==> src/rtl/i2c_cmd_frontend_pkg.sv <==
// -----------------------------------------------------------------------------
// i2c_flash_pkg
// Shared definitions for the I2C command front end and the flash command
// controller behind it:
//   - i2c_state_e : byte/ACK sequencing states of the I2C slave front end
//   - I2C_ACK / I2C_NACK : SDA level of an acknowledge / not-acknowledge bit
//   - unlock/command constants used by the controller and its test benches
//   - addr_inc() : 16-bit address increment with natural wrap to 16'h0000
// -----------------------------------------------------------------------------
package i2c_flash_pkg;

    typedef enum logic [3:0] {
        IDLE      = 4'd0,
        DEVADDR   = 4'd1,
        ACK_DEV   = 4'd2,
        ADDR_HI   = 4'd3,
        ACK_HI    = 4'd4,
        ADDR_LO   = 4'd5,
        ACK_LO    = 4'd6,
        WDATA     = 4'd7,
        ACK_WDATA = 4'd8,
        RDATA     = 4'd9,
        RACK      = 4'd10,
        WAIT_STOP = 4'd11
    } i2c_state_e;

    localparam logic I2C_ACK  = 1'b0;
    localparam logic I2C_NACK = 1'b1;

    localparam logic [15:0] ADDR_UNLOCK1 = 16'h5555;
    localparam logic [15:0] ADDR_UNLOCK2 = 16'hAAAA;
    localparam logic [7:0]  DATA_UNLOCK1 = 8'hAA;
    localparam logic [7:0]  DATA_UNLOCK2 = 8'h55;
    localparam logic [7:0]  CMD_WRITE    = 8'h20;
    localparam logic [7:0]  CMD_READ     = 8'h00;

    // Next sequential address; 16'hFFFF rolls over to 16'h0000.
    function automatic logic [15:0] addr_inc(input logic [15:0] addr);
        return addr + 16'd1;
    endfunction

endpackage

==> src/rtl/i2c_cmd_frontend_if.sv <==
// -----------------------------------------------------------------------------
// i2c_cmd_frontend_if
// Bundles the I2C pad signals and the downstream command/read handshake of the
// I2C command front end.
//   scl_in, sda_in : raw bus levels from the pads
//   sda_oe         : 1 = pull SDA low (open drain), 0 = release
//   cmd_valid      : one-clock strobe, write data byte received
//   cmd_addr       : address for cmd_valid / rd_req
//   cmd_data       : data byte for cmd_valid
//   rd_req         : one-clock strobe, next read byte needed at cmd_addr
//   rd_data        : read byte, valid the clock after rd_req
//   busy           : high from START until STOP or reset
// Modports: slave = the front end, master = the pad/controller side.
// -----------------------------------------------------------------------------
interface i2c_cmd_frontend_if;
    logic        scl_in;
    logic        sda_in;
    logic        sda_oe;
    logic        cmd_valid;
    logic [15:0] cmd_addr;
    logic [7:0]  cmd_data;
    logic        rd_req;
    logic [7:0]  rd_data;
    logic        busy;

    modport slave (
        input  scl_in, sda_in, rd_data,
        output sda_oe, cmd_valid, cmd_addr, cmd_data, rd_req, busy
    );

    modport master (
        output scl_in, sda_in, rd_data,
        input  sda_oe, cmd_valid, cmd_addr, cmd_data, rd_req, busy
    );
endinterface

==> src/rtl/i2c_cmd_frontend_bus_sync.sv <==
// -----------------------------------------------------------------------------
// i2c_bus_sync
// Brings raw SCL/SDA into the clk domain and derives single-clock bus events.
//   clk, reset   : system clock, asynchronous active-high reset
//   scl_i, sda_i : raw pad levels
//   sda_o        : synchronised SDA level (the bit value at an SCL rise)
//   scl_rise_o   : SCL went 0 -> 1
//   scl_fall_o   : SCL went 1 -> 0
//   start_o      : SDA fell while SCL stayed high
//   stop_o       : SDA rose while SCL stayed high
// Event pulses are decoded from the last synchroniser stage and one history
// flop, so they are one clk wide and glitch free.
// -----------------------------------------------------------------------------
module i2c_bus_sync #(
    parameter int SYNC_STAGES = 2
) (
    input  logic clk,
    input  logic reset,
    input  logic scl_i,
    input  logic sda_i,
    output logic sda_o,
    output logic scl_rise_o,
    output logic scl_fall_o,
    output logic start_o,
    output logic stop_o
);

    logic [SYNC_STAGES-1:0] scl_sync_q;
    logic [SYNC_STAGES-1:0] sda_sync_q;
    logic                   scl_prev_q;
    logic                   sda_prev_q;
    logic                   scl_s;
    logic                   sda_s;

    // Synchroniser chains plus one history stage; reset to the idle-bus level
    // (both lines high) so leaving reset never fakes an edge.
    always_ff @(posedge clk or posedge reset) begin
        if (reset) begin
            scl_sync_q <= {SYNC_STAGES{1'b1}};
            sda_sync_q <= {SYNC_STAGES{1'b1}};
            scl_prev_q <= 1'b1;
            sda_prev_q <= 1'b1;
        end else begin
            scl_sync_q <= {scl_sync_q[SYNC_STAGES-2:0], scl_i};
            sda_sync_q <= {sda_sync_q[SYNC_STAGES-2:0], sda_i};
            scl_prev_q <= scl_s;
            sda_prev_q <= sda_s;
        end
    end

    assign scl_s = scl_sync_q[SYNC_STAGES-1];
    assign sda_s = sda_sync_q[SYNC_STAGES-1];

    assign sda_o      = sda_s;
    assign scl_rise_o = scl_s & ~scl_prev_q;
    assign scl_fall_o = ~scl_s & scl_prev_q;
    // SCL must be high in both samples so an SDA change next to an SCL edge
    // is never mistaken for START/STOP.
    assign start_o    = scl_s & scl_prev_q & sda_prev_q & ~sda_s;
    assign stop_o     = scl_s & scl_prev_q & ~sda_prev_q & sda_s;

endmodule

==> src/rtl/i2c_cmd_frontend.sv <==
// -----------------------------------------------------------------------------
// i2c_cmd_frontend
// I2C slave front end for the flash command controller. Decodes writes of the
// form dev-addr, addr-hi, addr-lo, data... into one-clock command strobes and
// serves reads by requesting bytes downstream and shifting them onto SDA.
//   clk   : system clock, at least 8x the SCL frequency
//   reset : asynchronous active-high reset
//   bus   : pad and command signals (see i2c_cmd_frontend_if, slave side)
// Parameters:
//   DEV_ADDR    : 7-bit slave address answered
//   SYNC_STAGES : synchroniser depth for SCL/SDA (>= 2)
// -----------------------------------------------------------------------------
module i2c_cmd_frontend
    import i2c_flash_pkg::*;
#(
    parameter logic [6:0] DEV_ADDR    = 7'h50,
    parameter int         SYNC_STAGES = 2
) (
    input  logic              clk,
    input  logic              reset,
    i2c_cmd_frontend_if.slave bus
);

    logic        sda_s;
    logic        scl_rise_s;
    logic        scl_fall_s;
    logic        start_s;
    logic        stop_s;

    i2c_state_e  state_q;
    logic [7:0]  shreg_q;
    logic [7:0]  shreg_d;
    logic [2:0]  bit_cnt_q;
    logic        ack_phase_q;   // ACK states: ACK driven; RACK: master ACK seen
    logic        rw_q;
    logic        rd_wait_q;     // rd_data is valid this clk
    logic        sda_oe_q;
    logic        cmd_valid_q;
    logic        rd_req_q;
    logic        busy_q;
    logic [15:0] cmd_addr_q;
    logic [7:0]  cmd_data_q;

    i2c_bus_sync #(
        .SYNC_STAGES (SYNC_STAGES)
    ) u_bus_sync (
        .clk        (clk),
        .reset      (reset),
        .scl_i      (bus.scl_in),
        .sda_i      (bus.sda_in),
        .sda_o      (sda_s),
        .scl_rise_o (scl_rise_s),
        .scl_fall_o (scl_fall_s),
        .start_o    (start_s),
        .stop_o     (stop_s)
    );

    // Byte being received including the bit sampled at this SCL rise.
    assign shreg_d = {shreg_q[6:0], sda_s};

    // Transaction sequencer with all outputs registered.
    always_ff @(posedge clk or posedge reset) begin
        if (reset) begin
            state_q     <= IDLE;
            shreg_q     <= 8'h00;
            bit_cnt_q   <= 3'd0;
            ack_phase_q <= 1'b0;
            rw_q        <= 1'b0;
            rd_wait_q   <= 1'b0;
            sda_oe_q    <= 1'b0;
            cmd_valid_q <= 1'b0;
            rd_req_q    <= 1'b0;
            busy_q      <= 1'b0;
            cmd_addr_q  <= 16'h0000;
            cmd_data_q  <= 8'h00;
        end else begin
            cmd_valid_q <= 1'b0;
            rd_req_q    <= 1'b0;
            rd_wait_q   <= rd_req_q;
            // Post-increment one clk after the strobe so the strobe carries
            // the address the byte was written to.
            if (cmd_valid_q) begin
                cmd_addr_q <= addr_inc(cmd_addr_q);
            end

            if (stop_s) begin
                state_q     <= IDLE;
                busy_q      <= 1'b0;
                sda_oe_q    <= 1'b0;
                bit_cnt_q   <= 3'd0;
                ack_phase_q <= 1'b0;
            end else if (start_s) begin
                // Repeated START lands here too; cmd_addr is kept on purpose.
                state_q     <= DEVADDR;
                busy_q      <= 1'b1;
                sda_oe_q    <= 1'b0;
                bit_cnt_q   <= 3'd0;
                ack_phase_q <= 1'b0;
            end else begin
                case (state_q)
                    IDLE, WAIT_STOP: begin
                        sda_oe_q <= 1'b0;
                    end

                    DEVADDR, ADDR_HI, ADDR_LO, WDATA: begin
                        if (scl_rise_s) begin
                            shreg_q   <= shreg_d;
                            bit_cnt_q <= bit_cnt_q + 3'd1;
                            if (bit_cnt_q == 3'd7) begin
                                ack_phase_q <= 1'b0;
                                case (state_q)
                                    DEVADDR: begin
                                        if (shreg_d[7:1] == DEV_ADDR) begin
                                            rw_q    <= shreg_d[0];
                                            state_q <= ACK_DEV;
                                        end else begin
                                            state_q <= WAIT_STOP;
                                        end
                                    end
                                    ADDR_HI: begin
                                        cmd_addr_q[15:8] <= shreg_d;
                                        state_q          <= ACK_HI;
                                    end
                                    ADDR_LO: begin
                                        cmd_addr_q[7:0] <= shreg_d;
                                        state_q         <= ACK_LO;
                                    end
                                    WDATA: begin
                                        cmd_data_q  <= shreg_d;
                                        cmd_valid_q <= 1'b1;
                                        state_q     <= ACK_WDATA;
                                    end
                                    default: begin
                                        state_q <= IDLE;
                                    end
                                endcase
                            end
                        end
                    end

                    // First SCL fall ends bit 8 and starts the ACK; the second
                    // ends the ACK clock and releases SDA.
                    ACK_DEV, ACK_HI, ACK_LO, ACK_WDATA: begin
                        if (scl_fall_s) begin
                            if (!ack_phase_q) begin
                                sda_oe_q    <= (I2C_ACK == 1'b0);
                                ack_phase_q <= 1'b1;
                            end else begin
                                sda_oe_q    <= 1'b0;
                                ack_phase_q <= 1'b0;
                                bit_cnt_q   <= 3'd0;
                                case (state_q)
                                    ACK_DEV: begin
                                        if (rw_q) begin
                                            rd_req_q <= 1'b1;
                                            state_q  <= RDATA;
                                        end else begin
                                            state_q <= ADDR_HI;
                                        end
                                    end
                                    ACK_HI:    state_q <= ADDR_LO;
                                    ACK_LO:    state_q <= WDATA;
                                    ACK_WDATA: state_q <= WDATA;
                                    default:   state_q <= IDLE;
                                endcase
                            end
                        end
                    end

                    // The MSB goes out as soon as rd_data arrives, a few clks
                    // into the SCL low phase; later bits change on SCL fall.
                    RDATA: begin
                        if (rd_wait_q) begin
                            shreg_q   <= bus.rd_data;
                            sda_oe_q  <= ~bus.rd_data[7];
                            bit_cnt_q <= 3'd0;
                        end else if (scl_fall_s) begin
                            if (bit_cnt_q == 3'd7) begin
                                sda_oe_q    <= 1'b0;
                                ack_phase_q <= 1'b0;
                                state_q     <= RACK;
                            end else begin
                                shreg_q   <= {shreg_q[6:0], 1'b0};
                                sda_oe_q  <= ~shreg_q[6];
                                bit_cnt_q <= bit_cnt_q + 3'd1;
                            end
                        end
                    end

                    RACK: begin
                        if (scl_rise_s && !ack_phase_q) begin
                            if (sda_s == I2C_ACK) begin
                                ack_phase_q <= 1'b1;
                            end else begin
                                state_q <= WAIT_STOP;
                            end
                        end else if (scl_fall_s && ack_phase_q) begin
                            cmd_addr_q  <= addr_inc(cmd_addr_q);
                            rd_req_q    <= 1'b1;
                            ack_phase_q <= 1'b0;
                            bit_cnt_q   <= 3'd0;
                            state_q     <= RDATA;
                        end
                    end

                    default: begin
                        state_q  <= IDLE;
                        sda_oe_q <= 1'b0;
                    end
                endcase
            end
        end
    end

    assign bus.sda_oe    = sda_oe_q;
    assign bus.cmd_valid = cmd_valid_q;
    assign bus.cmd_addr  = cmd_addr_q;
    assign bus.cmd_data  = cmd_data_q;
    assign bus.rd_req    = rd_req_q;
    assign bus.busy      = busy_q;

endmodule

==> src/flat_wrapper.sv <==
// flat-port wrapper written by rule: the top's interface ports become plain ports
module i2c_cmd_frontend_flat import i2c_flash_pkg::*;
#(
    parameter logic [6:0] DEV_ADDR    = 7'h50,
    parameter int         SYNC_STAGES = 2
)
  (clk, reset, bus_scl_in, bus_sda_in, bus_rd_data, bus_sda_oe, bus_cmd_valid, bus_cmd_addr, bus_cmd_data, bus_rd_req, bus_busy);
  i2c_cmd_frontend_if bus_i ();
  input  logic clk;
  input  logic reset;
  input wire logic [$bits(bus_i.scl_in)-1:0] bus_scl_in;
  input wire logic [$bits(bus_i.sda_in)-1:0] bus_sda_in;
  input wire logic [$bits(bus_i.rd_data)-1:0] bus_rd_data;
  output wire logic [$bits(bus_i.sda_oe)-1:0] bus_sda_oe;
  output wire logic [$bits(bus_i.cmd_valid)-1:0] bus_cmd_valid;
  output wire logic [$bits(bus_i.cmd_addr)-1:0] bus_cmd_addr;
  output wire logic [$bits(bus_i.cmd_data)-1:0] bus_cmd_data;
  output wire logic [$bits(bus_i.rd_req)-1:0] bus_rd_req;
  output wire logic [$bits(bus_i.busy)-1:0] bus_busy;
  assign bus_i.scl_in = bus_scl_in;
  assign bus_i.sda_in = bus_sda_in;
  assign bus_i.rd_data = bus_rd_data;
  assign bus_sda_oe = bus_i.sda_oe;
  assign bus_cmd_valid = bus_i.cmd_valid;
  assign bus_cmd_addr = bus_i.cmd_addr;
  assign bus_cmd_data = bus_i.cmd_data;
  assign bus_rd_req = bus_i.rd_req;
  assign bus_busy = bus_i.busy;
  i2c_cmd_frontend #(.DEV_ADDR(DEV_ADDR), .SYNC_STAGES(SYNC_STAGES)) u_core (.clk(clk), .reset(reset), .bus(bus_i));
endmodule
==> config.mk <==
export PLATFORM = ihp-sg13g2
export DESIGN_NAME = i2c_cmd_frontend_flat
export DESIGN_NICKNAME = d
export VERILOG_FILES = /design/src/rtl/i2c_cmd_frontend_pkg.sv /design/src/rtl/i2c_cmd_frontend_if.sv /design/src/rtl/i2c_cmd_frontend_bus_sync.sv /design/src/rtl/i2c_cmd_frontend.sv /design/src/flat_wrapper.sv
export SDC_FILE = /design/constraint.sdc
export NUM_CORES = 1
export LEC_CHECK = 0
export ABC_CLOCK_PERIOD_IN_PS = 1400
export BUFFER_PORTS_ARGS = -buffer_cell sg13g2_buf_4
export CORE_AREA = 20 20 131 134
export CTS_BUF_LIST = sg13g2_buf_4 sg13g2_buf_8 sg13g2_buf_16
export DETAILED_ROUTE_END_ITERATION = 12
export DIE_AREA = 0 0 151 154
export PLACE_DENSITY = 0.75
export SYNTH_ARGS = -nofsm -noshare
export SYNTH_HDL_FRONTEND = slang
export SYNTH_SLANG_ARGS = --single-unit
==> constraint.sdc <==
create_clock -name clk -period 1.4 [get_ports clk]
set_input_delay 0.28 -clock clk [delete_from_list [all_inputs] [get_ports clk]]
set_output_delay 0.28 -clock clk [all_outputs]
set_load 0.02 [all_outputs]
==> impl_metrics.py, run 1 <==
metrics = {
    "status": {
        "status": "finished clean",
    },
    "worst_setup_path": {
        "crit_top_cell": "a21o_1",
        "path_max_fanout": 7,
        "cp.required_ns": 1.52,
        "critPathMaxStageDelay_ns": 0.29,
        "critical_path.startpoint_type": "flop",
        "crit_buf_inv": 1,
        "cp_cell_sequence": "buf_2 -> nor4_1 -> a21o_1 -> a21o_1 -> a221oi_1 -> a21oi_1 -> o21ai_1",
        "criticalPathCategory": "reg2reg",
        "critPathSlowestCell": "nor4_1",
        "cpLargestDelayFamily": "compound AO/OA/AOI/OAI gates",
        "crit_arrival_ns": 1.43,
        "cp-end-kind": "flop",
    },
    "pwr": {
        "cellPowerDensity_nw_per_um2": 710,
        "p_leak_uw": 0.395,
        "finalPower_uw": 4540,
        "p_sw_share_pct": 28.0,
        "pwr-share-clk_pct": 12.5,
        "intPower_uw": 3270,
        "pwr-share-seq_pct": 55.1,
        "vdd_ir_drop_max_uv": 5750,
        "combPwrFrac_pct": 32.4,
        "p_sw_uw": 1270,
    },
    "min_path": {
        "hold_class": "in2reg",
    },
    "place": {
        "dp_hpwl_um": 8520,
        "place_ws_ns": 0.0452,
        "io_buffers": 39,
        "place.gp.congestion": 0.473,
    },
    "cells_and_area": {
        "multi_input_area_sq_um": 2650,
        "fillers": 671,
        "antenna-diode-count": 0,
        "final_nets": 430,
        "seq_area_sq_um": 2500,
        "syn_to_final_growth_pct": 18.6,
        "drive_gt1_share_pct": 17.6,
    },
    "routing": {
        "final_antenna_net_count": 0,
        "post-route-drc-count": 0,
        "drt_pass1_iterations": 4,
        "via_count": 2683,
        "drt_wl_total_um": 10700,
        "via_per_inst": 6.37,
        "drt_iter0_drc": 176,
        "post_drt_wl_per_cell_um": 25.4,
    },
    "floorplanning": {
        "die-area_sq_um": 23300,
        "taps": 0,
        "floorplan.rows": 29,
        "die_y_um": 154,
        "die_w_um": 151,
        "initial_core_util_pct": 44.6,
        "ios": 40,
        "core_sq_um": 12100,
    },
    "clocking": {
        "htreeDepth": 3,
        "clock_latency_ns": 0.24,
        "numCtsBuffers": 9,
        "cts_tree": "built",
        "root_buffer": "buf_4",
        "postCtsHoldBufs": 0,
        "clock_sinks": 51,
        "cts_buffer_depth": 2,
        "cts.clk_slew.worst_paths_ns": 0.06,
    },
    "timing": {
        "rsz0062_at_grt": "no",
        "min_period_over_period_pct": 93.6,
        "min_period_ns": 1.31,
        "finalSetupViolCount": 0,
        "slew_violations": 0,
        "setup_tns_ns": 0,
        "drv_fanout": 0,
        "hold_viol": 0,
        "fin_ws_ns": 0.0902,
        "finClkSkew_ns": 0.0103,
        "tightestPinTransition_ns": 0.302,
        "max_freq_ghz": 0.763,
        "maxSlewHeadroom_pct": 87.9,
    },
    "yosys": {
        "yosysTopAreaCellShare_pct": 46.3,
        "syn_inst": 329,
        "synth_area_leaders": "dfrbpq_1 (46%), mux2_1 (7.7%), o21ai_1 (6.4%)",
        "yosysWarningCount": 1,
        "synth_seq_cells": 51,
        "synth.avg_cell_area_sq_um": 16.4,
        "yosysMostFrequentCell": "dfrbpq_1",
        "ys_top_cells_by_count": "dfrbpq_1 (51), o21ai_1 (38), nand2_1 (29), nor2_1 (27), mux2_1 (23)",
        "ys_seq_area_share_pct": 46.3,
        "synthFlopType": "dfrbpq_1",
        "yosysTopAreaCell": "dfrbpq_1",
        "ys_types": 35,
        "synth_nets": 341,
        "syn-cell-area_sq_um": 5390,
    },
    "global_routing": {
        "grt_pass1_wl_um": 16500,
        "grt_max_degree": 9,
        "grt-ovfl-total": 0,
        "grt_pass1_vias": 2587,
        "antenna_found_initial": 0,
        "grt_usage_pct": 6.26,
    },
    "run": {
        "cap_violations": 0,
    },
}
==> final cells by class <==
cell class	count	share of cell area [%]
inverter	14	1.19
clock inverter	5	0.426
clock buffer	9	2.04
multi-input combinational	250	41.4
sequential	51	39.1
timing repair buffer	92	15.9
==> power groups by stage <==
stage / registers (uW) / clock network (uW) / logic (uW)
after floorplan: 2510 / 0 / 1000
after global placement: 2520 / 0 / 1380
after detailed placement: 2530 / 0 / 1410
after CTS: 2500 / 588 / 1420
after global routing: 2530 / 635 / 1600
final: 2500 / 566 / 1470
==> layer usage <==
metal | vias to the layer above | GRT usage [%] | routed length [um] | part of all wire (%)
Metal1 | 1379 | - | - | -
Metal2 | 1203 | 16.0 | 5420 | 51
Metal3 | 98 | 9.37 | 4490 | 42
Metal4 | 3 | 0.389 | 748 | 7.0
Metal5 | - | 0 | 26 | 0.24
==> logic make-up after synthesis <==
logic type | synth area share (%)
multiplexers | 7.74
AND/OR/NAND/NOR | 23.8
XOR/XNOR | 3.77
flip-flops | 46.3
AO/OA/AOI/OAI | 13.5
buffers and inverters | 4.88
==> final timing paths <==
| path | from | to | slack [ns] | depth (start not counted) |
|---|---|---|---|---|
| max | u_core.state_q[0]$_DFFE_PP0P_ | u_core.bit_cnt_q[2]$_DFFE_PP0P_ | 0.09 | 7 |
| min | bus_sda_in | u_core.u_bus_sync.sda_sync_q[0]$_DFF_PP1_ | 0.16 | 2 |
| max reg2reg | u_core.state_q[0]$_DFFE_PP0P_ | u_core.bit_cnt_q[2]$_DFFE_PP0P_ | 0.09 | 7 |
| min reg2reg | u_core.u_bus_sync.scl_sync_q[0]$_DFF_PP1_ | u_core.u_bus_sync.scl_sync_q[1]$_DFF_PP1_ | 0.20 | 0 |
| max in group asynchronous | reset | u_core.bus.cmd_addr[4]$_DFF_PP0_ | 0.69 | 4 |
| min in group asynchronous | reset | u_core.bit_cnt_q[0]$_DFFE_PP0P_ | 0.29 | 2 |
==> cell usage in the layout, fill, tap and decap left out <==
| cell | instances |
|---|---|
| xor2_1 | 7 |
| and2_1 | 8 |
| nor2_1 | 26 |
| buf_8 | 2 |
| nand2b_2 | 2 |
| o21ai_1 | 38 |
| nor4_2 | 1 |
| a21oi_2 | 2 |
| and3_1 | 2 |
| dfrbpq_1 | 51 |
| mux2_1 | 23 |
| a22oi_1 | 7 |
| or3_1 | 2 |
| buf_2 | 7 |
| buf_4 | 51 |
| a21o_1 | 6 |
| nor4_1 | 3 |
| buf_1 | 41 |
| and4_2 | 1 |
| nand2b_1 | 11 |
| nand3b_1 | 3 |
| nand4_1 | 9 |
| xnor2_1 | 7 |
| or2_1 | 3 |
| nand2_1 | 29 |
| or4_1 | 2 |
| nor2b_2 | 3 |
| or2_2 | 1 |
| nor3_2 | 2 |
| nand3_1 | 16 |
| a21oi_1 | 14 |
| nor3_1 | 9 |
| nor2b_1 | 6 |
| a221oi_1 | 5 |
| inv_1 | 19 |
| nor2_2 | 2 |
==> through the flow <==
stage,area [sq um],instances,util [%],hold slack (ns)
final,6400,421,52.8,0.163
after global placement,6170,402,51.0,0.188
after global routing,6400,421,52.8,0.129
after detailed placement,6170,402,51.0,0.186
after CTS,6330,416,52.3,0.144
after floorplan,5390,329,-,0.184
==> repair_timing <==
action	in CTS	in global routing
setup endpoints to repair	0	20
setup buffers	0	5
gates resized for setup	0	7
==> sequential cells by signal (all words and copies together), names as in the netlist <==
signal and cells:
u_core.bus.cmd_addr 16, u_core.bus.cmd_data 8, u_core.shreg_q 7, u_core.state_q 4
u_core.bit_cnt_q 3, u_core.u_bus_sync.scl_sync_q 2, u_core.u_bus_sync.sda_sync_q 2, u_core.ack_phase_q 1
u_core.bus.busy 1, u_core.bus.cmd_valid 1, u_core.bus.rd_req 1, u_core.bus.sda_oe 1
u_core.rd_wait_q 1, u_core.rw_q 1, u_core.u_bus_sync.scl_prev_q 1, u_core.u_bus_sync.sda_prev_q 1
(Power assumes the default switching activity.)
==> inputs of run 2 (changes only) <==
Settings changed: CORE_AREA 20 20 131 134 to 20 20 138 141, DIE_AREA 0 0 151 154 to 0 0 158 161, PLACE_DENSITY 0.75 to 0.68.
==> run 2 against run 1 <==
Compared with the run above: clock skew shrank 0.0051 ns; power shrank 0.28%; worst setup slack lost 0.035 ns; via count grew 0.71%; sequential power is essentially flat.
==> impl_metrics.py, run 2 (same netlist as run 1, synthesis figures left out) <==
metrics = {
    "routing": {
        "drt_wl_total_um": 11000,
        "post-route-drc-count": 0,
        "via_count": 2702,
        "final_antenna_net_count": 0,
        "via_per_inst": 6.36,
        "post_drt_wl_per_cell_um": 25.9,
        "drt_pass1_iterations": 4,
        "drt_iter0_drc": 85,
    },
    "cells_and_area": {
        "final_nets": 434,
        "antenna-diode-count": 0,
        "multi_input_area_sq_um": 2650,
        "utilization_pct": 46.9,
        "seq_area_sq_um": 2500,
        "drive_gt1_share_pct": 19.1,
        "fillers": 835,
        "largest_reg_flops": 16,
        "final_common_cell": "buf_4",
        "syn_to_final_growth_pct": 19.8,
        "layout_common_cells": "buf_4 (50), dfrbpq_1 (48), buf_1 (42), o21ai_1 (38), nand2_1 (28)",
    },
    "worst_setup_path": {
        "crit_arrival_ns": 1.47,
        "path_max_fanout": 7,
        "critPathMaxStageDelay_ns": 0.24,
        "critical_path.startpoint_type": "flop",
        "critPathSlowestCell": "nand3_1",
        "cp.required_ns": 1.52,
        "cpLargestDelayFamily": "simple AND/OR/NAND/NOR gates",
        "r2r_end": "u_core.state_q[3]$_DFFE_PP0P_",
        "worstRegToRegCells": 7,
        "ff2ff_setup_slack_ns": 0.06,
        "cp-end-kind": "flop",
        "crit_buf_inv": 1,
        "r2r_start": "u_core.state_q[1]$_DFFE_PP0P_",
        "criticalPathCategory": "reg2reg",
        "crit_top_cell": "nand3_1",
        "cp_cell_sequence": "buf_1 -> or3_1 -> nand3_1 -> o21ai_1 -> a22oi_1 -> nand3_1 -> mux2_1",
    },
    "global_routing": {
        "grt-ovfl-total": 0,
        "grt_pass1_vias": 2665,
        "grt_usage_pct": 5.89,
        "grt_pass1_wl_um": 17100,
        "grt_max_degree": 9,
        "antenna_found_initial": 0,
    },
    "pwr": {
        "vdd_ir_drop_max_uv": 5300,
        "finalPower_uw": 4530,
        "p_leak_uw": 0.491,
        "cellPowerDensity_nw_per_um2": 701,
    },
    "place": {
        "dp_hpwl_um": 8370,
        "io_buffers": 39,
        "place.gp.congestion": 0.488,
    },
    "min_path": {
        "min_path_cells": 2,
        "hp-start": "bus_sda_in",
        "hold_path_end": "u_core.u_bus_sync.sda_sync_q[0]$_DFF_PP1_",
        "hold_class": "in2reg",
    },
    "timing": {
        "slew_violations": 0,
        "setup_tns_ns": 0,
        "tightestPinTransition_ns": 0.273,
        "min_period_ns": 1.34,
        "max_freq_ghz": 0.744,
        "finClkSkew_ns": 0.00516,
        "hold_viol": 0,
        "min_period_over_period_pct": 96.0,
        "maxSlewHeadroom_pct": 89.1,
        "worst_hold_slack_ns": 0.153,
        "drv_fanout": 0,
        "rsz0062_at_grt": "no",
        "finalSetupViolCount": 0,
    },
    "floorplanning": {
        "core_sq_um": 13800,
        "die-area_sq_um": 25400,
        "floorplan.rows": 31,
        "ios": 40,
        "initial_core_util_pct": 39.1,
        "die_w_um": 158,
        "taps": 0,
        "die_y_um": 161,
    },
    "run": {
        "cap_violations": 0,
    },
    "status": {
        "status": "finished clean",
    },
    "clocking": {
        "clock_sinks": 51,
        "numCtsBuffers": 9,
        "clock_latency_ns": 0.24,
        "cts.clk_slew.worst_paths_ns": 0.05,
        "root_buffer": "buf_4",
        "htreeDepth": 3,
        "cts_tree": "built",
        "cts_buffer_depth": 2,
    },
}
[run 2: changes by cell type in the layout (fill, tap and decap cells not counted), moves of 2 or more]
| cell | change |
|---|---|
| dfrbpq_1 | -3 |
| dfrbpq_2 | +3 |
| buf_2 | +2 |
| buf_8 | +2 |
[run 2: worst reg2reg max path: cells and delay by family (launching register included)]
kind	cells	stage delay, ns
compound gates	2	0.21
buf+inv	1	0.10
flops	1	0.22
mux	1	0.18
simple gates	3	0.52
[run 2: worst max-delay path by stage]
stage,start,end,cells past startpoint
detailed placement,u_core.bit_cnt_q[1]$_DFFE_PP0P_,u_core.bus.cmd_addr[15]$_DFF_PP0_,6
global route,u_core.state_q[1]$_DFFE_PP0P_,u_core.state_q[1]$_DFFE_PP0P_,7
finish,u_core.state_q[1]$_DFFE_PP0P_,u_core.state_q[3]$_DFFE_PP0P_,7
CTS,u_core.u_bus_sync.scl_sync_q[1]$_DFF_PP1_,u_core.bus.cmd_addr[15]$_DFF_PP0_,6
floorplan,reset,u_core.ack_phase_q$_DFFE_PP0P_,1
global placement,u_core.state_q[1]$_DFFE_PP0P_,u_core.state_q[1]$_DFFE_PP0P_,6
[run 2: per-stage QoR]
stage | instance area, sq um | setup WS [ns] | cells
2_1_floorplan | 5390 | 0.0198 | 329
4_1_cts | 6360 | 0.00402 | 414
3_3_place_gp | 6180 | 0.0303 | 398
6_report | 6460 | 0.0554 | 425
5_1_grt | 6460 | 0.00281 | 425
3_5_place_dp | 6180 | 0.0207 | 398
[run 2: power by group]
group          switching [uW]  internal, uW
registers                 201          2320
logic                     749           697
clock network             321           248
[run 2: cell type report]
type | count | share of cell area [%]
clock buffers | 9 | 2.02
clock inverters | 5 | 0.421
multi-input cells | 250 | 41.0
repair buffers | 96 | 16.7
inverters | 14 | 1.18
flip-flops and latches | 51 | 38.8
[run 2: routing by layer]
layer   routed length [um]  vias up  GRT usage, %
Metal1                   -     1395             -
Metal4                 359        0         0.124
Metal5                   0        -             0
Metal3                4850       66          9.54
Metal2                5780     1241          14.4
[run 2: what timing repair did]
item,in CTS,in global routing
setup endpoints to repair,1,19
hold buffers,0,0
setup buffers,2,11
pin swaps,1,7
gates resized for setup,0,9
==> inputs of run 3 (changes only) <==
Settings changed: CELL_PAD_IN_SITES_DETAIL_PLACEMENT from default to 2, CELL_PAD_IN_SITES_GLOBAL_PLACEMENT from default to 2, CORE_AREA 20 20 138 141 to 20 20 146 149, CTS_CLUSTER_SIZE from default to 8, DIE_AREA 0 0 158 161 to 0 0 166 169, PLACE_DENSITY 0.68 to 0.84.
==> run 3 against run 2 <==
Compared with the run above: design area rose by 1.7%; worst setup slack better by 0.0055 ns; largest cell class unchanged; clock power is 1% higher; largest power group unchanged; via count up 4.0%; register-to-register slack is essentially flat; first-iteration DRC count up 72%; highest routed layer is now Metal5.
==> impl_metrics.py, run 3 (same netlist as run 1, synthesis figures left out) <==
metrics = {
    "status": {
        "status": "finished clean",
    },
    "cells_and_area": {
        "utilization_pct": 41.9,
        "postLayoutCellArea_sq_um": 6570,
        "multi_input_area_sq_um": 2680,
        "drive_gt1_share_pct": 18.7,
        "final_nets": 447,
        "layout_common_cells": "buf_1 (56), buf_4 (52), dfrbpq_1 (51), o21ai_1 (38), nand2_1 (27)",
        "final_common_cell": "buf_1",
        "largest_reg_flops": 16,
        "antenna-diode-count": 0,
        "fillers": 1047,
        "syn_to_final_growth_pct": 21.9,
        "seq_area_sq_um": 2500,
    },
    "floorplanning": {
        "die-area_sq_um": 28100,
        "core_sq_um": 15700,
        "die_w_um": 166,
        "die_y_um": 169,
        "initial_core_util_pct": 34.4,
        "ios": 40,
        "taps": 0,
        "floorplan.rows": 33,
    },
    "run": {
        "cap_violations": 0,
    },
    "place": {
        "place_ws_ns": 0.0659,
        "io_buffers": 39,
        "dp_hpwl_um": 10800,
        "placed_area_sq_um": 6260,
        "place.gp.congestion": 0.504,
    },
    "routing": {
        "wl_metal3_um": 5480,
        "post_drt_wl_per_cell_um": 31.8,
        "post-route-drc-count": 0,
        "drt_iter0_drc": 146,
        "drt_wl_total_um": 13900,
        "dr_wl_metal4_um": 555,
        "wl_metal2_um": 7830,
        "via_count": 2809,
        "via_per_inst": 6.41,
        "drt_pass1_iterations": 4,
        "final_antenna_net_count": 0,
    },
    "timing": {
        "slew_violations": 0,
        "maxSlewHeadroom_pct": 88.7,
        "worst_hold_slack_ns": 0.159,
        "tightestPinTransition_ns": 0.283,
        "max_freq_ghz": 0.747,
        "rsz0062_at_grt": "yes",
        "finClkSkew_ns": 0.00353,
        "fin_ws_ns": 0.0609,
        "min_period_over_period_pct": 95.6,
        "finalSetupViolCount": 0,
        "hold_viol": 0,
        "min_period_ns": 1.34,
        "drv_fanout": 0,
    },
    "pwr": {
        "p_leak_uw": 0.596,
        "cellPowerDensity_nw_per_um2": 712,
        "vdd_ir_drop_max_uv": 9230,
        "finalPower_uw": 4680,
    },
    "worst_setup_path": {
        "ff2ff_setup_slack_ns": 0.06,
        "critPathMaxStageDelay_ns": 0.25,
        "cp_cell_sequence": "nand3b_1 -> nor3_2 -> or2_2 -> buf_1 -> nand4_1 -> xor2_1 -> o21ai_1",
        "criticalPathCategory": "reg2reg",
        "critPathSlowestCell": "dfrbpq_1",
        "path_max_fanout": 8,
        "cp.required_ns": 1.48,
        "crit_arrival_ns": 1.42,
        "worstRegToRegCells": 7,
        "cp-end-kind": "flop",
        "critical_path.startpoint_type": "flop",
    },
    "clocking": {
        "htreeDepth": 3,
        "numCtsBuffers": 9,
        "clock_sinks": 51,
        "clock_latency_ns": 0.23,
        "postCtsHoldBufs": 0,
        "cts.clk_slew.worst_paths_ns": 0.05,
        "cts_tree": "built",
        "cts_buffer_depth": 2,
        "root_buffer": "buf_4",
    },
    "global_routing": {
        "grt_pass1_vias": 2944,
        "grt_max_degree": 9,
        "grt_usage_pct": 6.63,
        "grt_pass1_wl_um": 21000,
        "antenna_found_initial": 0,
        "grt-ovfl-total": 0,
    },
    "min_path": {
        "min_path_cells": 2,
        "hold_class": "in2reg",
    },
}
[run 3: cell types whose count changed in the layout (fill, tap and decap cells not counted), sizes merged]
cell / previous run / this run
buf: 105 / 118
[run 3: critical path, delay by kind of cell, from the launching register on]
family	cells	cell delay (ns)
and+or+nand+nor	4	0.56
DFF	1	0.25
AOI/OAI and AO/OA	1	0.16
xor gates and xnor gates	1	0.13
buffers and inverters	1	0.08
[run 3: area by class of cell]
| type | instances | area share [%] |
|---|---|---|
| sequential | 51 | 38.0 |
| multi-input combinational | 250 | 40.7 |
| clock buffer | 9 | 1.99 |
| timing repair buffer | 109 | 17.7 |
| clock inverter | 5 | 0.414 |
| inverter | 14 | 1.16 |
[run 3: metal layers]
| metal | vias to the layer above | track usage [%] | share of wire, % |
|---|---|---|---|
| Metal5 | - | 0 | 0.42 |
| Metal3 | 52 | 9.31 | 39 |
| Metal1 | 1422 | - | - |
| Metal2 | 1328 | 18.2 | 56 |
| Metal4 | 7 | 0.261 | 4.0 |
[run 3: through the flow]
step,TNS (ns),cells
after floorplan,0,329
after global placement,0,413
after detailed placement,0,413
after CTS,0,427
after global routing,-0.160,438
final,0,438
[run 3: final timing paths]
kind / endpoint / start
min in group asynchronous: u_core.rd_wait_q$_DFF_PP0_ / reset
min: u_core.u_bus_sync.scl_sync_q[0]$_DFF_PP1_ / bus_scl_in
max: u_core.bus.cmd_addr[11]$_DFF_PP0_ / u_core.u_bus_sync.scl_sync_q[1]$_DFF_PP1_
max in group asynchronous: u_core.bus.cmd_addr[15]$_DFF_PP0_ / reset
min reg2reg: u_core.u_bus_sync.sda_sync_q[1]$_DFF_PP1_ / u_core.u_bus_sync.sda_sync_q[0]$_DFF_PP1_
max reg2reg: u_core.bus.cmd_addr[11]$_DFF_PP0_ / u_core.u_bus_sync.scl_sync_q[1]$_DFF_PP1_
[run 3: power breakdown]
group / internal, uW / total (uW) / switching, uW
sequential: 2310 / 2460 / 153
combinational: 725 / 1640 / 915
clock: 248 / 577 / 329
total: 3280 / 4680 / 1400
[run 3: repair_timing]
| item | CTS | global route |
|---|---|---|
| setup buffers | 0 | 11 |
| resized for setup | 0 | 13 |
| endpoints found under the setup margin | 0 | 32 |
